**src/rtl/seq_restoring_divider_if.sv**
```systemverilog
// Handshake and data bundle for seq_restoring_divider.
// The controller side drives start and operands; the divider side returns
// status and results.
interface seq_restoring_divider_if #(
  parameter int WIDTH = 8
);
  logic             start;
  logic [WIDTH-1:0] dividend;
  logic [WIDTH-1:0] divisor;
  logic             busy;
  logic             done;
  logic [WIDTH-1:0] quotient;
  logic [WIDTH-1:0] remainder;
  logic             div_by_zero;

  modport master (
    output start, dividend, divisor,
    input  busy, done, quotient, remainder, div_by_zero
  );

  modport slave (
    input  start, dividend, divisor,
    output busy, done, quotient, remainder, div_by_zero
  );
endinterface

```
**src/rtl/seq_restoring_divider.sv**
```systemverilog
// Sequential restoring divider for unsigned WIDTH-bit operands.
// One quotient bit is produced per clock by a shift/compare/subtract step.
// A zero divisor skips the iterations and reports all-ones quotient,
// the dividend as remainder, and raises div_by_zero.
module seq_restoring_divider #(
  parameter int WIDTH = 8
) (
  input  logic                   clk,
  input  logic                   rst,
  seq_restoring_divider_if.slave bus
);

  localparam int              CW       = $clog2(WIDTH + 1);
  localparam logic [CW-1:0]   CNT_LAST = CW'(WIDTH - 1);
  localparam logic [CW-1:0]   CNT_ONE  = CW'(1);

  typedef enum logic [1:0] {
    S_IDLE = 2'd0,
    S_RUN  = 2'd1,
    S_DONE = 2'd2
  } state_t;

  state_t           state_q, state_d;
  logic [CW-1:0]    cnt_q,   cnt_d;
  logic [WIDTH-1:0] div_q,   div_d;     // captured divisor D
  logic [WIDTH-1:0] qsh_q,   qsh_d;     // dividend/quotient shift register Q
  logic [WIDTH:0]   rem_q,   rem_d;     // partial remainder R, one guard bit
  logic [WIDTH-1:0] quot_q,  quot_d;
  logic [WIDTH-1:0] res_q,   res_d;
  logic             dbz_q,   dbz_d;
  logic             busy_q,  busy_d;
  logic             done_q,  done_d;

  // Shifted partial remainder and its trial subtraction for this iteration.
  logic [WIDTH:0]   shift_s;
  logic [WIDTH:0]   diff_s;
  logic             ge_s;
  logic [WIDTH-1:0] qsh_next_s;
  logic [WIDTH:0]   rem_next_s;

  // Datapath for one restoring step: shift in next dividend bit, compare, subtract.
  always_comb begin
    shift_s    = {rem_q[WIDTH-1:0], qsh_q[WIDTH-1]};
    diff_s     = shift_s - {1'b0, div_q};
    ge_s       = (shift_s >= {1'b0, div_q});
    qsh_next_s = {qsh_q[WIDTH-2:0], ge_s};
    if (ge_s) begin
      rem_next_s = diff_s;
    end else begin
      rem_next_s = shift_s;
    end
  end

  // Next-state and result logic; every register holds unless updated below.
  always_comb begin
    state_d = state_q;
    cnt_d   = cnt_q;
    div_d   = div_q;
    qsh_d   = qsh_q;
    rem_d   = rem_q;
    quot_d  = quot_q;
    res_d   = res_q;
    dbz_d   = dbz_q;
    case (state_q)
      S_IDLE, S_DONE: begin
        if (bus.start) begin
          div_d = bus.divisor;
          qsh_d = bus.dividend;
          rem_d = {(WIDTH + 1){1'b0}};
          cnt_d = {CW{1'b0}};
          dbz_d = 1'b0;
          if (bus.divisor == {WIDTH{1'b0}}) begin
            state_d = S_DONE;
            quot_d  = {WIDTH{1'b1}};
            res_d   = bus.dividend;
            dbz_d   = 1'b1;
          end else begin
            state_d = S_RUN;
          end
        end else begin
          state_d = S_IDLE;
        end
      end
      S_RUN: begin
        qsh_d = qsh_next_s;
        rem_d = rem_next_s;
        cnt_d = cnt_q + CNT_ONE;
        if (cnt_q == CNT_LAST) begin
          state_d = S_DONE;
          quot_d  = qsh_next_s;
          res_d   = rem_next_s[WIDTH-1:0];
        end else begin
          state_d = S_RUN;
        end
      end
      default: begin
        state_d = S_IDLE;
      end
    endcase
    busy_d = (state_d == S_RUN);
    done_d = (state_d == S_DONE);
  end

  // State and result registers with synchronous reset taking priority over start.
  always_ff @(posedge clk) begin
    if (rst) begin
      state_q <= S_IDLE;
      cnt_q   <= {CW{1'b0}};
      div_q   <= {WIDTH{1'b0}};
      qsh_q   <= {WIDTH{1'b0}};
      rem_q   <= {(WIDTH + 1){1'b0}};
      quot_q  <= {WIDTH{1'b0}};
      res_q   <= {WIDTH{1'b0}};
      dbz_q   <= 1'b0;
      busy_q  <= 1'b0;
      done_q  <= 1'b0;
    end else begin
      state_q <= state_d;
      cnt_q   <= cnt_d;
      div_q   <= div_d;
      qsh_q   <= qsh_d;
      rem_q   <= rem_d;
      quot_q  <= quot_d;
      res_q   <= res_d;
      dbz_q   <= dbz_d;
      busy_q  <= busy_d;
      done_q  <= done_d;
    end
  end

  assign bus.busy        = busy_q;
  assign bus.done        = done_q;
  assign bus.quotient    = quot_q;
  assign bus.remainder   = res_q;
  assign bus.div_by_zero = dbz_q;

endmodule

```
**src/flat_wrapper.sv**
```systemverilog
// flat-port wrapper written by rule: the top's interface ports become plain ports
module seq_restoring_divider_flat 
#(
  parameter int WIDTH = 8
)
  (clk, rst, bus_start, bus_dividend, bus_divisor, bus_busy, bus_done, bus_quotient, bus_remainder, bus_div_by_zero);
  seq_restoring_divider_if #(.WIDTH(WIDTH)) bus_i ();
  input  logic clk;
  input  logic rst;
  input wire logic [$bits(bus_i.start)-1:0] bus_start;
  input wire logic [$bits(bus_i.dividend)-1:0] bus_dividend;
  input wire logic [$bits(bus_i.divisor)-1:0] bus_divisor;
  output wire logic [$bits(bus_i.busy)-1:0] bus_busy;
  output wire logic [$bits(bus_i.done)-1:0] bus_done;
  output wire logic [$bits(bus_i.quotient)-1:0] bus_quotient;
  output wire logic [$bits(bus_i.remainder)-1:0] bus_remainder;
  output wire logic [$bits(bus_i.div_by_zero)-1:0] bus_div_by_zero;
  assign bus_i.start = bus_start;
  assign bus_i.dividend = bus_dividend;
  assign bus_i.divisor = bus_divisor;
  assign bus_busy = bus_i.busy;
  assign bus_done = bus_i.done;
  assign bus_quotient = bus_i.quotient;
  assign bus_remainder = bus_i.remainder;
  assign bus_div_by_zero = bus_i.div_by_zero;
  seq_restoring_divider #(.WIDTH(WIDTH)) u_core (.clk(clk), .rst(rst), .bus(bus_i));
endmodule
```
**config.mk**
```make
export PLATFORM = asap7
export DESIGN_NAME = seq_restoring_divider_flat
export DESIGN_NICKNAME = d
export VERILOG_FILES = /design/src/rtl/seq_restoring_divider_if.sv /design/src/rtl/seq_restoring_divider.sv /design/src/flat_wrapper.sv
export SDC_FILE = /design/constraint.sdc
export NUM_CORES = 1
export LEC_CHECK = 0
export BUFFER_PORTS_ARGS = -buffer_cell BUFx2_ASAP7_75t_R
export CORE_AREA = 2 2 15 11.3
export CORNER = BC
export DETAILED_ROUTE_END_ITERATION = 16
export DIE_AREA = 0 0 17 13.3
export PLACE_DENSITY_LB_ADDON = 0.08
export SLEW_MARGIN = 40
export SYNTH_ARGS = -nofsm -noshare
export SYNTH_HDL_FRONTEND = slang
export SYNTH_SLANG_ARGS = --single-unit
```
**constraint.sdc**
```tcl
# times in ps, capacitances in fF
create_clock -name clk -period 400 [get_ports clk]
set_input_delay 40 -clock clk [delete_from_list [all_inputs] [get_ports clk]]
set_output_delay 40 -clock clk [all_outputs]
set_load 1 [all_outputs]
```
**asap7_excerpts/config.mk**
```make
# Excerpt of asap7/config.mk
# A value set with ?= is a default, which the design's own settings replace.
export DONT_USE_CELLS          = *x1p*_ASAP7* *xp*_ASAP7*
export DONT_USE_CELLS          += SDF* ICG*
export PLACE_DENSITY ?= 0.60
export MIN_ROUTING_LAYER       ?= M2
export MIN_CLK_ROUTING_LAYER   ?= M4
export MAX_ROUTING_LAYER       ?= M7
```
**asap7_excerpts/tech.lef**
```lef
# Excerpt of asap7/lef/asap7_tech_1x_201209.lef
LAYER M2
  TYPE ROUTING ;
  DIRECTION HORIZONTAL ;
  WIDTH 0.018 ;
  PITCH 0.045 0.036 ;
END M2
LAYER M3
  TYPE ROUTING ;
  DIRECTION VERTICAL ;
  PITCH 0.036 ;
  WIDTH 0.018 ;
END M3
LAYER M4
  TYPE ROUTING ;
  DIRECTION HORIZONTAL ;
  PITCH 0.048 ;
  WIDTH 0.024 ;
END M4
LAYER M5
  TYPE ROUTING ;
  DIRECTION VERTICAL ;
  PITCH 0.048 ;
  WIDTH 0.024 ;
END M5
LAYER M6
  TYPE ROUTING ;
  DIRECTION HORIZONTAL ;
  PITCH 0.064 ;
  WIDTH 0.032 ;
END M6
LAYER M7
  TYPE ROUTING ;
  DIRECTION VERTICAL ;
  PITCH 0.064 ;
  WIDTH 0.032 ;
  TYPE ROUTING ;
  DIRECTION VERTICAL ;
END M7
# Excerpt of asap7/lef/asap7sc7p5t_28_R_1x_220121a.lef
SITE asap7sc7p5t
  CLASS CORE ;
  SIZE 0.054 BY 0.270 ;
END asap7sc7p5t
```
**asap7_excerpts/setRC.tcl**
```tcl
# Excerpt of asap7/setRC.tcl
# kohm/um and fF/um, for estimates until the routed wires are extracted.
set_layer_rc -layer M2 -resistance 4.62311E-02 -capacitance 1.84542E-01
set_layer_rc -layer M3 -resistance 3.63251E-02 -capacitance 1.53955E-01
set_layer_rc -layer M4 -resistance 2.03083E-02 -capacitance 1.89434E-01
set_layer_rc -layer M5 -resistance 1.93005E-02 -capacitance 1.71593E-01
set_layer_rc -layer M6 -resistance 1.18619E-02 -capacitance 1.76146E-01
set_layer_rc -layer M7 -resistance 1.25311E-02 -capacitance 1.47030E-01
set_wire_rc -signal -resistance 3.23151E-02 -capacitance 1.73323E-01
set_wire_rc -clock -resistance 5.13971E-02 -capacitance 1.44549E-01
```
**asap7_excerpts/cells.lib**
```liberty
/* Parts of the Liberty data used for synthesis and timing (excerpt, values as in the source).
   Cells: for some kinds of gate, the type with the most total area after synthesis of the first
   run. It also covers part of the worst setup path after layout of the first run. Some of that
   path's arcs have their delay table, in full. Of an arc's conditions, only those that set its
   delay on the path are kept. Units and nominal conditions, the same in each file, are given once.
   Everything else is left out. */
/* asap7/lib/NLDM/asap7sc7p5t_AO_RVT_FF_nldm_211120.lib.gz */
library (asap7sc7p5t_AO_RVT_FF_nldm_211120) {
  delay_model : table_lookup;
  capacitive_load_unit (1,ff);
  leakage_power_unit : "1pW";
  time_unit : "1ps";
  voltage_unit : "1V";
  nom_temperature : 0;
  nom_voltage : 0.77;
  operating_conditions (PVT_0P77V_0C) {
    process : 1;
    temperature : 0;
    voltage : 0.77;
  }
  lu_table_template (delay_template_7x7_x1) {
    variable_1 : input_net_transition;
    variable_2 : total_output_net_capacitance;
  }
  cell (AO32x1_ASAP7_75t_R) {
    area : 0.11664;
    pin (Y) {
      direction : output;
      function : "(A1 * A2 * A3) + (B1 * B2)";
      timing () {
        related_pin : "B1";
        timing_sense : positive_unate;
        timing_type : combinational;
        when : "(A1 * A2 * !A3 * B2)";
        cell_rise (delay_template_7x7_x1) {
          index_1 ("5, 10, 20, 40, 80, 160, 320");
          index_2 ("0.72, 1.44, 2.88, 5.76, 11.52, 23.04, 46.08");
          values ( \
            "16.8329, 19.613, 24.254, 32.4048, 47.7453, 77.9582, 138.234", \
            "18.3232, 21.0975, 25.7432, 33.883, 49.1919, 79.4527, 139.728", \
            "20.9916, 23.7609, 28.403, 36.5695, 51.9224, 82.1477, 142.43", \
            "25.0875, 27.9222, 32.6875, 40.9668, 56.3739, 86.591, 146.889", \
            "30.5432, 33.4858, 38.3202, 46.7112, 62.3064, 92.6008, 152.949", \
            "37.4331, 40.6787, 45.7846, 54.3027, 69.8692, 100.239, 161.05", \
            "45.7148, 49.4236, 55.0615, 64.0474, 79.7327, 110.122, 170.542" \
          );
        }
      }
    }
    pin (A1) {
      direction : input;
      capacitance : 0.555933;
    }
    pin (A2) {
      direction : input;
      capacitance : 0.469737;
    }
    pin (A3) {
      direction : input;
      capacitance : 0.517448;
    }
    pin (B1) {
      direction : input;
      capacitance : 0.485909;
    }
    pin (B2) {
      direction : input;
      capacitance : 0.443089;
    }
  }
  cell (AOI211x1_ASAP7_75t_R) {
    area : 0.17496;
    leakage_power () {
      value : 49.4074;
    }
    pin (Y) {
      direction : output;
      function : "(!A1 * !B * !C) + (!A2 * !B * !C)";
    }
    pin (A1) {
      direction : input;
      capacitance : 0.91577;
    }
    pin (A2) {
      direction : input;
      capacitance : 0.997;
    }
    pin (B) {
      direction : input;
      capacitance : 0.975073;
    }
    pin (C) {
      direction : input;
      capacitance : 1.05968;
    }
  }
}
/* asap7/lib/NLDM/asap7sc7p5t_INVBUF_RVT_FF_nldm_220122.lib.gz */
library (asap7sc7p5t_INVBUF_RVT_FF_nldm_211120) {
  lu_table_template (delay_template_7x7_x1) {
    variable_1 : input_net_transition;
    variable_2 : total_output_net_capacitance;
  }
  cell (INVx2_ASAP7_75t_R) {
    area : 0.05832;
    pin (Y) {
      direction : output;
      function : "!A";
      timing () {
        related_pin : "A";
        timing_sense : negative_unate;
        timing_type : combinational;
        cell_fall (delay_template_7x7_x1) {
          index_1 ("5, 10, 20, 40, 80, 160, 320");
          index_2 ("1.44, 2.88, 5.76, 11.52, 23.04, 46.08, 92.16");
          values ( \
            "4.47426, 6.20442, 9.5891, 16.3103, 29.6125, 56.3383, 109.688", \
            "5.5889, 7.70026, 11.1566, 17.8942, 31.1912, 57.9566, 111.218", \
            "7.02784, 9.84565, 14.151, 21.0103, 34.3626, 60.9401, 114.352", \
            "8.81972, 12.6278, 18.3764, 26.9845, 40.8532, 67.3162, 120.692", \
            "10.8972, 15.9492, 23.5895, 35.3561, 52.8341, 80.2448, 133.61", \
            "13.0908, 19.7824, 30.0078, 45.5245, 69.041, 104.484, 160.105", \
            "14.6247, 23.7224, 37.5652, 58.4144, 90.0868, 136.842, 207.862" \
          );
        }
      }
    }
    pin (A) {
      direction : input;
      capacitance : 1.32045;
    }
  }
}
/* asap7/lib/NLDM/asap7sc7p5t_OA_RVT_FF_nldm_211120.lib.gz */
library (asap7sc7p5t_OA_RVT_FF_nldm_211120) {
  cell (OA211x2_ASAP7_75t_R) {
    area : 0.11664;
    leakage_power () {
      value : 109.87;
    }
    pin (Y) {
      direction : output;
      function : "(A1 * B * C) + (A2 * B * C)";
    }
    pin (A1) {
      direction : input;
      capacitance : 0.541166;
    }
    pin (A2) {
      direction : input;
      capacitance : 0.570419;
    }
    pin (B) {
      direction : input;
      capacitance : 0.437017;
    }
    pin (C) {
      direction : input;
      capacitance : 0.447261;
    }
  }
}
/* asap7/lib/NLDM/asap7sc7p5t_SEQ_RVT_FF_nldm_220123.lib */
library (asap7sc7p5t_SEQ_RVT_FF_nldm_220123) {
  cell (DFFHQNx1_ASAP7_75t_R) {
    area : 0.2916;
    leakage_power () {
      value : 150.698;
    }
    pin (QN) {
      direction : output;
      function : "IQN";
    }
    pin (CLK) {
      direction : input;
      capacitance : 0.52201;
    }
    pin (D) {
      direction : input;
      capacitance : 0.62135;
    }
    ff (IQN,IQNN) {
      clocked_on : "CLK";
      next_state : "!D";
    }
  }
}
```
== The excerpt's cells in the synthesized netlist of the first run ==
{| class="wikitable"
|+ Instances and area
! cell type !! count !! total area (µm²)
|-
| DFFHQNx1 || 47 || 13.705
|-
| OA211x2 || 36 || 4.199
|-
| AOI211x1 || 14 || 2.449
|-
| AO32x1 || 1 || 0.117
|-
| INVx2 || 2 || 0.117
|-
| types not in the excerpt (32) || 219 || 19.756
|-
| all cells || 319 || 40.343
|}

== Slew, load and delay along the final worst setup path of the first run ==
Loads are pin plus wire capacitance. Wire resistance can move a delay away from a plain table lookup.

* Kind: flip-flop to flip-flop
* Launch clock arrival: 43.0 ps

{| class="wikitable"
|+ Arcs
! cell type !! pins !! transitions !! input wire delay (ps) !! slew at the input (ps) !! output load (fF) !! cell delay (ps)
|-
| DFFHQNx1 || CLK to QN || rise to rise || 0.0 || 20.1 || 4.06 || 50.3
|-
| INVx2 || A to Y || rise to fall || 0.2 || 33.4 || 4.06 || 13.8
|-
| AO21x1 || A2 to Y || fall to fall || 0.2 || 18.2 || 1.02 || 17.9
|-
| AOI221x1 || B2 to Y || fall to rise || 0.1 || 9.4 || 5.25 || 27.8
|-
| AOI211x1 || A2 to Y || rise to fall || 0.8 || 53.0 || 8.07 || 54.9
|-
| OAI21x1 || A2 to Y || fall to rise || 2.1 || 88.3 || 6.22 || 38.2
|-
| AO21x1 || A1 to Y || rise to rise || 0.4 || 53.7 || 1.99 || 21.5
|-
| AO32x1 || B1 to Y || rise to rise || 0.3 || 16.0 || 1.67 || 23.3
|}

* Arrival time: 295.1 ps
* Required time: 432.9 ps
* Setup slack: 137.8 ps

==> metrics, run 1 <==
CTS tree=built; Overall Global Routing Usage=0.0485; Synth area leader=DFFHQNx1; non-filler cells, final=slightly above 400; syn nets=339; fin worst setup slack=138 ps; Clock Pin Slew Worst Setup and Hold Paths=a little over 20 ps; Hold Crit Class=input port to register; Worst-Skew Late Latency=roughly 44 ps; RD Place Congestion=0.541; IO Count=38; top-area cell type share of the netlist area=0.340; vias=around 2900; Slew Viols, Final=0; PostCTS Resize Cnt=0; die width=roughly 17 um; Mapped Cells=around 320; CTS sink cnt=47; Root Buffer=BUFx4; Initial Utilization=0.351; number of global-route vias before repair=around 2500; fmax=about 3800 MHz; DRT iter0 DRCs=90; Post-DRT Antenna Nets=0; crit path time final=262 ps; flops & latches, synth=47; DRC=0; share of layout cells above drive strength 1=0.409; # diodes=0; status=finished, final reports clean; WL final=slightly above 900 um; Total Power=512 uW; Mapped Area=between 40 and 50 um2; Max clock buf depth=2; cts hold-fix bufs=0; Initial DRT Pass Iterations=4; Post-CTS Repair Setup Buffers=0; number of distinct library cells after synthesis=37; CTS Buf Count=5; clock skew=roughly 3 ps; Net count, final=between 300 and 400; Crit. End Element=register; maximum vdd ir drop=roughly 2.1 mV; Yosys Warn Count=1; RSZ-0062 raised after global routing=false; Core Area=115 um2; register area share after synthesis=0.340; H-tree depth=2; wire per inst=about 2.2 um; first-pass GRT wire length=approximately 1400 um; Slew @ Worst Pin=roughly 130 ps; crit path max fanout=10; Hold Vio Cnt, Final=0; max-capacitance violation count=0; fin crit share=0.656; Area Overhead vs Synth=9.90%; Synth area leaders=DFFHQNx1, OA211x2, AOI211x1, NAND2x1, INVx1; Required @ worst endpoint=433 ps; Slew HR=0.595; grt ovf=0; pre-CTS worst setup slack=roughly 130 ps; Arrival @ worst endpoint=about 300 ps; largest net degree at the start of global routing=27; PD cells=11500 mW/mm2; Avg Vias per Cell=about 7.1; Critical Path Start Type=register; PortBufs=37; Crit Path Class=register to register; final core utilization=0.386; dpl cells=405; setup TNS=0 ps; Final Setup Violations=0; Die H=approximately 13 um; die area=between 200 and 250 um2; Avg Cell Area, Syn=0.126 um2; row count=33; HPWL reported at the end of detailed placement=~680 um; Leak Pwr=around 0.027 uW
[sequential cells by signal (all words and copies together) (netlist names)]
signal / count
u_core.bus.quotient: 8
u_core.qsh_q: 8
u_core.div_q: 8
u_core.bus.busy: 1
u_core.state_q: 1
u_core.bus.remainder: 8
u_core.bus.div_by_zero: 1
u_core.cnt_q: 4
u_core.rem_q: 8
[layout make-up]
cell class	count	area (um2)
Timing Repair Buffer	38	2.78
Clock buffer	8	0.816
Fill cell	608	70.7
Tap cell	66	1.92
Inverter	48	2.17
Multi-Input combinational cell	206	22.9
Sequential cell	47	13.7
[layer usage]
metal  GRT usage  wire [um]  up-vias  part of all wire
M1             -          -     1157                 -
M2         0.133        449     1588              0.49
M3        0.0743        355      147              0.39
M4        0.0224         85       23             0.094
M5       0.00950         17        0             0.019
M6             0          0        0                 0
M7             0          0        -                 0
[cell usage after synthesis, drive strengths merged]
master,number
AO21,21
FA,1
OA33,1
AND5,2
OAI21,4
AOI221,2
OA211,36
AO22,1
OAI22,1
AO221,8
NAND2,25
XNOR2,8
OA21,13
MAJ,3
DFFHQN,47
AO32,1
OR4,3
AOI211,14
OR2,11
BUF,18
XOR2,5
INV,48
AND2,14
AOI21,2
NOR2,13
OR3,6
AND3,10
OR5,1
[cell usage in the layout, fill, tap and decap left out, drive strengths merged, types with 3 or more instances in the layout]
cell type  netlist  routed
INV             48      48
DFFHQN          47      47
BUF             18      46
OA211           36      36
NAND2           25      25
AO21            21      21
AND2            14      14
AOI211          14      14
NOR2            13      13
OA21            13      13
OR2             11      11
AND3            10      10
XNOR2            8       8
AO221            8       8
OR3              6       6
XOR2             5       5
OAI21            4       4
OR4              3       3
MAJ              3       3
[worst paths after layout]
check / start / slack, ps / endpoint / cells after the start
min reg2reg: u_core.bus.div_by_zero / 40 / u_core.bus.div_by_zero / 1
max reg2reg: u_core.div_q[0] / 138 / u_core.rem_q[7] / 7
min: bus_divisor[5] / 15 / u_core.div_q[5] / 2
max: u_core.div_q[0] / 138 / u_core.rem_q[7] / 7
[through the flow]
step / hold WS [ps] / area [um2]
2_1_floorplan: 39.0 / 40.3
3_3_place_gp: 40.5 / 43.5
5_1_grt: 13.9 / 44.3
4_1_cts: 14.8 / 44.3
3_5_place_dp: 40.6 / 43.5
6_report: 15.0 / 44.3
[kinds of logic after synthesis]
kind of cell	count (synthesis)	share of synthesized area
buffers and inverters	66	0.0918
DFF	47	0.340
and+or+nand+nor	85	0.189
xor gates and xnor gates	13	0.0517
AOI/OAI and AO/OA	104	0.313
adders and majority gates	4	0.0148
[power breakdown]
group / switching [uW] / internal, uW / leakage (uW) / total, uW
combinational: 96.3 / 89.9 / 0.0186 / 186
sequential: 18.3 / 202 / 0.00762 / 221
clock: 59.3 / 45.4 / 0.000598 / 105
total: 174 / 338 / 0.0268 / 512
[worst max-delay path, stage by stage (launching register included)]
cell and delay [ps]:
DFFHQNx1 50, INVx2 14, AO21x1 18, AOI221x1 28, AOI211x1 55, OAI21x1 38
AO21x1 21, AO32x1 23
(Power assumes the default switching activity.)
==> inputs of run 2 (changes only) <==
--- a/config.mk
+++ b/config.mk
@@ -5,11 +5,12 @@
 export SDC_FILE = /design/constraint.sdc
 export NUM_CORES = 1
 export LEC_CHECK = 0
+export ABC_AREA = 1
 export BUFFER_PORTS_ARGS = -buffer_cell BUFx2_ASAP7_75t_R
-export CORE_AREA = 2 2 15 11.3
+export CORE_AREA = 2 2 15.1 11.4
 export CORNER = BC
 export DETAILED_ROUTE_END_ITERATION = 16
-export DIE_AREA = 0 0 17 13.3
+export DIE_AREA = 0 0 17.1 13.4
 export PLACE_DENSITY_LB_ADDON = 0.08
 export SLEW_MARGIN = 40
 export SYNTH_ARGS = -nofsm -noshare
==> constraint.sdc (replaced) <==
# times in ps, capacitances in fF
create_clock -name clk -period 270 [get_ports clk]
set_input_delay 27 -clock clk [delete_from_list [all_inputs] [get_ports clk]]
set_output_delay 27 -clock clk [all_outputs]
set_load 1 [all_outputs]
==> run 2 against run 1 <==
Net effect:
- flip-flop and latch count unchanged
- sequential share of layout area fell by 1.7 points
- clock skew decreased by 0.11 ps
- count of clock-buffer cells in the layout stayed put
- combinational power is 82% higher
- synthesized cell count rose by 6.9%
- highest routed layer unchanged
==> metrics, run 2 <==
most common cell after layout, fill and taps aside=INVx1; Avg Vias per Cell=6.23 (-12%); Mapped Area=41.3 um2 (+2.4%); DRT iter0 DRCs=18 (-80%); r2r startpoint=u_core.div_q[2]; maximum vdd ir drop=3.51 mV (+68%); CTS tree=built; largest net degree at the start of global routing=29 (+7.4%); dpl cells=436 (+7.7%); most frequent cell after synthesis=INVx1; Crit Path Class=register to register; Max clock buf depth=2 (unchanged); first-pass GRT wire length=1420 um (+1.7%); most used cell, CP=OAI21x1; Mapped Cells=341 (+6.9%); crit path time final=244 ps (-18.7 ps); Worst-Skew Late Latency=44 ps (about the same); non-filler cells, final=452 (+9.4%); Initial DRT Pass Iterations=2 (-2); Final Setup Violations=0 (unchanged); Slew Viols, Final=0 (unchanged); PortBufs=37 (unchanged); Crit path max-delay family=compound AO/OA/AOI/OAI gates; Synth area leader=DFFHQNx1; grt ovf=0 (unchanged); Avg Cell Area, Syn=0.121 um2 (-4.2%); fmax=4110 MHz (+7.7%); Slew HR=0.656 (+0.0613); status=finished, final reports clean; Hold Crit Class=input port to register; Critical Path Start Type=register; clock skew=2.90 ps (-0.105 ps); Core Area=119 um2 (+3.9%); crit path max fanout=9 (-1); top-area cell type share of the netlist area=0.332 (-0.00791); RSZ-0062 raised after global routing=false; WP buf/inv=2 (+1); syn nets=361 (+6.5%); wire per inst=1.98 um (-9.9%); most frequent cells in the layout=INVx1, DFFHQNx1, BUFx2, OA21x2, AOI21x1; crit path from=u_core.div_q[2]; flops & latches, synth=47 (unchanged); register area share after synthesis=0.332 (-0.00791); DRC=0 (unchanged); die width=17.1 um (+0.59%); cts hold-fix bufs=8 (+8); CTS sink cnt=47 (unchanged); PD cells=18800 mW/mm2 (+63%); Synth area leaders=DFFHQNx1, AOI21x1, OA21x2, INVx1, AO21x1; Leak Pwr=0.0273 uW (+1.8%); top post-synthesis cells by count=INVx1, DFFHQNx1, OA21x2; HPWL reported at the end of detailed placement=713 um (+4.9%); Root Buffer=BUFx4; Die H=13.4 um (+0.75%); RD Place Congestion=0.562 (+3.7%); share of layout cells above drive strength 1=0.372 (-0.0368); Crit. End Element=register; Hold Vio Cnt, Final=0 (unchanged); WL final=895 um (-1.4%); hold path startpoint=bus_divisor[7]; number of global-route vias before repair=2676 (+5.2%); Post-CTS Repair Setup Buffers=0 (unchanged); Post-DRT Antenna Nets=0 (unchanged); critical path's largest stage delay=56 ps (about the same); Yosys Warn Count=1 (unchanged); vias=2818 (-3.3%); Post-synth ARST share=0 (unchanged); CTS Buf Count=5 (unchanged); Clock Pin Slew Worst Setup and Hold Paths=21 ps (about the same); Required @ worst endpoint=305 ps (-128 ps); PostCTS Resize Cnt=0 (unchanged); max-capacitance violation count=0 (unchanged); Arrival @ worst endpoint=278 ps (-17 ps); fin crit share=0.902 (+0.246); row count=34 (+3.0%); Initial Utilization=0.346 (-0.00509); Area Overhead vs Synth=13.4%; Overall Global Routing Usage=0.0485 (-0.0000543); Slew @ Worst Pin=110 ps (-19.6 ps); die area=229 um2 (+1.3%); critical path cell sequence=INVx2 -> NAND2x1 -> NAND2x1 -> OAI21x1 -> AOI21x1 -> OAI21x1 -> BUFx3 -> AND2x4 -> OAI21x1 -> AOI21x1; H-tree depth=2 (unchanged); # diodes=0 (unchanged); Net count, final=403 (+10%); setup TNS=0 ps (unchanged); number of distinct library cells after synthesis=29 (-22%); Primary FF master, synth=DFFHQNx1; Critical Path Slowest Stage Cell=DFFHQNx1; IO Count=38 (unchanged)
run 2: changes by cell type after synthesis, moves of 7 or more:
cell      change
AO221x1       -7
OA21x2       +20
AOI21x1      +27
AOI211x1     -10
INVx1        +11
OAI21x1      +13
OR2x2        -10
OA211x2      -27
AND3x1        -7
NOR2x1       +12
run 2: final timing paths:
kind	to	slack, ps	cells after the start
max	u_core.bus.remainder[4]	26	10
min	u_core.div_q[7]	8	3
max reg2reg	u_core.bus.remainder[4]	26	10
min reg2reg	u_core.bus.quotient[7]	41	1
run 2: cell families after synthesis:
family                     synth area share
AOI/OAI and AO/OA                     0.319
buffers and inverters                 0.107
xor gates and xnor gates             0.0427
and+or+nand+nor                       0.191
adders and majority gates           0.00812
DFF                                   0.332
run 2: cell type report:
class                      count  area [um2]
fill                         636        72.6
multi-input combinational    214        23.2
sequential                    47        13.7
timing repair buffer          52        3.89
inverter                      63        2.86
tap                           68        1.98
clock buffer                   8        1.25
run 2: worst reg2reg max path: cells and delay by family (launching register included):
kind | cells | stage delay [ps]
DFF | 1 | 56
AOI/OAI and AO/OA | 5 | 85
and+or+nand+nor | 3 | 47
buffers and inverters | 2 | 47
run 2: stage by stage:
step                cell area [um2]  setup slack, ps  hold WS, ps  utilization  total power [uW]
finish                         46.9             26.5         8.41        0.392               881
global route                   46.9             15.7         6.99        0.392               914
CTS                            46.9             26.3         7.37        0.392               890
detailed placement             45.0             26.7         40.5        0.377               677
global placement               45.0             25.8         41.2        0.377               678
floorplan                      41.3             58.2         32.6            -               634
run 2: power breakdown:
part / switching, uW / internal, uW / total, uW
registers: 26.3 / 302 / 328
logic: 184 / 154 / 338
clock network: 91.8 / 123 / 215
total: 302 / 579 / 881
run 2: routing by layer:
layer	global-route usage	vias up	wire length (um)
M1	-	1180	-
M2	0.130	1525	475
M3	0.0731	91	330
M4	0.0218	22	63
M5	0.0126	0	26
M6	0	0	0
M7	0	-	0
==> inputs of run 3 (changes only) <==
--- a/config.mk
+++ b/config.mk
@@ -12,6 +12,7 @@
 export DETAILED_ROUTE_END_ITERATION = 16
 export DIE_AREA = 0 0 17.1 13.4
 export PLACE_DENSITY_LB_ADDON = 0.08
+export RECOVER_POWER = 50
 export SLEW_MARGIN = 40
 export SYNTH_ARGS = -nofsm -noshare
 export SYNTH_HDL_FRONTEND = slang
==> run 3 against run 2 <==
Net effect:
- highest routed layer unchanged
- critical path depth decreased by 3
- clock skew about the same
- flip-flop and latch count did not move
- worst setup slack got worse by 1.5 ps
- hold slack about the same
- sequential share of layout area rose by 0.064 points
- power down 0.13%
- design area fell by 0.22%
- non-clock buffer count unchanged
- largest cell class unchanged
- first-iteration DRC count did not move
- largest power group unchanged
- die area unchanged
- count of clock-buffer cells in the layout unchanged
==> metrics, run 3 (synthesis results as in run 2) <==
RSZ-0062 raised after global routing=false; Arrival @ worst endpoint=282 ps (+4 ps); Post-DRT Antenna Nets=0 (unchanged); dpl cells=436 (unchanged); M4 wire len=63 um (unchanged); Slew Viols, Final=0 (unchanged); GR Util M3=0.0731 (unchanged); PD cells=18800 mW/mm2 (about the same); Post-CTS Repair Setup Buffers=0 (unchanged); Max clock buf depth=2 (unchanged); Hold Vio Cnt, Final=0 (unchanged); Hold Crit Class=input port to register; status=finished, final reports clean; Routed M3 length=331 um (+0.30%); Worst Hold Path Cells=3 (unchanged); placed cell area=45.0 um2 (unchanged); H-tree depth=2 (unchanged); IO Count=38 (unchanged); Overall Global Routing Usage=0.0485 (unchanged); first-pass GRT wire length=1420 um (unchanged); setup TNS=0 ps (unchanged); pre-CTS worst setup slack=26.7 ps (unchanged); fmax=4080 MHz (-0.60%); Leak Pwr=0.0271 uW (-0.47%); Worst-Skew Late Latency=44 ps (about the same); CTS tree=built; DRT iter0 DRCs=18 (unchanged); fin crit share=0.907 (+0.00549); Fillers=635 (-0.16%); WL final=897 um (+0.22%); maximum vdd ir drop=3.58 mV (+2.0%); Initial DRT Pass Iterations=2 (unchanged); Crit. End Element=register; RD Place Congestion=0.562 (unchanged); crit path time final=245 ps (+1.48 ps); most common cell after layout, fill and taps aside=INVx1; Net count, final=403 (unchanged); Root Buffer=BUFx4; Total Power=880 uW (-0.13%); number of global-route vias before repair=2676 (unchanged); non-filler cells, final=452 (unchanged); Clock Pin Slew Worst Setup and Hold Paths=20 ps (about the same); Finished Cell Area=46.8 um2 (-0.22%); Global Route M4 Usage=0.0218 (unchanged); crit path max fanout=18 (+9); fin worst setup slack=25.0 ps (-1.48 ps); vias=2810 (-0.28%); # diodes=0 (unchanged); Crit Path Class=register to register; CTS sink cnt=47 (unchanged); grt ovf=0 (unchanged); Core Area=119 um2 (unchanged); CTS Buf Count=5 (unchanged); Final Setup Violations=0 (unchanged); WL M2=475 um (unchanged); Area Overhead vs Synth=13.2%; Required @ worst endpoint=307 ps (+2 ps); die area=229 um2 (unchanged); largest net degree at the start of global routing=29 (unchanged); wire per inst=1.98 um (+0.22%); DRC=0 (unchanged); clock skew=2.88 ps (-0.0124 ps); share of layout cells above drive strength 1=0.367 (-0.00521); row count=34 (unchanged); routing usage on M2=0.130 (unchanged); Die H=13.4 um (unchanged); HPWL reported at the end of detailed placement=713 um (unchanged); most frequent cells in the layout=INVx1, BUFx2, DFFHQNx1, OA21x2, AOI21x1; Initial Utilization=0.346 (unchanged); die width=17.1 um (unchanged); busiest layer in global routing=M2; Slew HR=0.656 (about the same); PortBufs=37 (unchanged); Worst R2R Path Depth=7 (-3); Slew @ Worst Pin=110 ps (+0.150 ps); Avg Vias per Cell=6.22 (-0.28%); Critical Path Start Type=register; max-capacitance violation count=0 (unchanged)
[run 3: critical path, stage by stage (launching register included)]
cell and delay (ps):
DFFHQNx1 51, NOR2x1 18, AND2x2 22, AO21x1 17
NAND2x1 25, NOR2x2 31, INVx1 42, OA21x2 25
[run 3: metal layers]
layer  share of wire  vias up
M4             0.070       22
M7                 0        -
M3              0.37       91
M1                 -     1180
M2              0.53     1517
M5             0.029        0
M6                 0        0
[run 3: path summary, 6_finish.rpt]
check                              start                      to  slack [ps]
hold / removal            bus_divisor[7]         u_core.div_q[7]           8
setup reg to reg         u_core.cnt_q[0]  u_core.bus.quotient[0]          25
setup / recovery         u_core.cnt_q[0]  u_core.bus.quotient[0]          25
hold reg to reg   u_core.bus.quotient[7]  u_core.bus.quotient[7]          41
[run 3: through the flow]
step	hold WS, ps	util
6_report	8.43	0.391
5_1_grt	6.99	0.391
4_1_cts	7.37	0.392
3_5_place_dp	40.5	0.377
3_3_place_gp	41.2	0.377
2_1_floorplan	32.6	-
[run 3: cell type report]
type                       count  area [um2]  area share
sequential                    47        13.7       0.293
multi-input combinational    214        23.1       0.494
clock buffer                   8        1.25      0.0268
inverter                      63        2.84      0.0608
timing repair buffer          52        3.86      0.0826
tap                           68        1.98      0.0424
[run 3: repair_timing]
action	4_1_cts	5_1_grt
hold buffers	8	0
gates resized for setup	0	0
endpoints found under the hold margin	8	0
[run 3: report_power, final]
part           internal (uW)  switching (uW)  total (uW)
registers                302            26.2         328
clock network            123            91.6         215
logic                    153             183         337
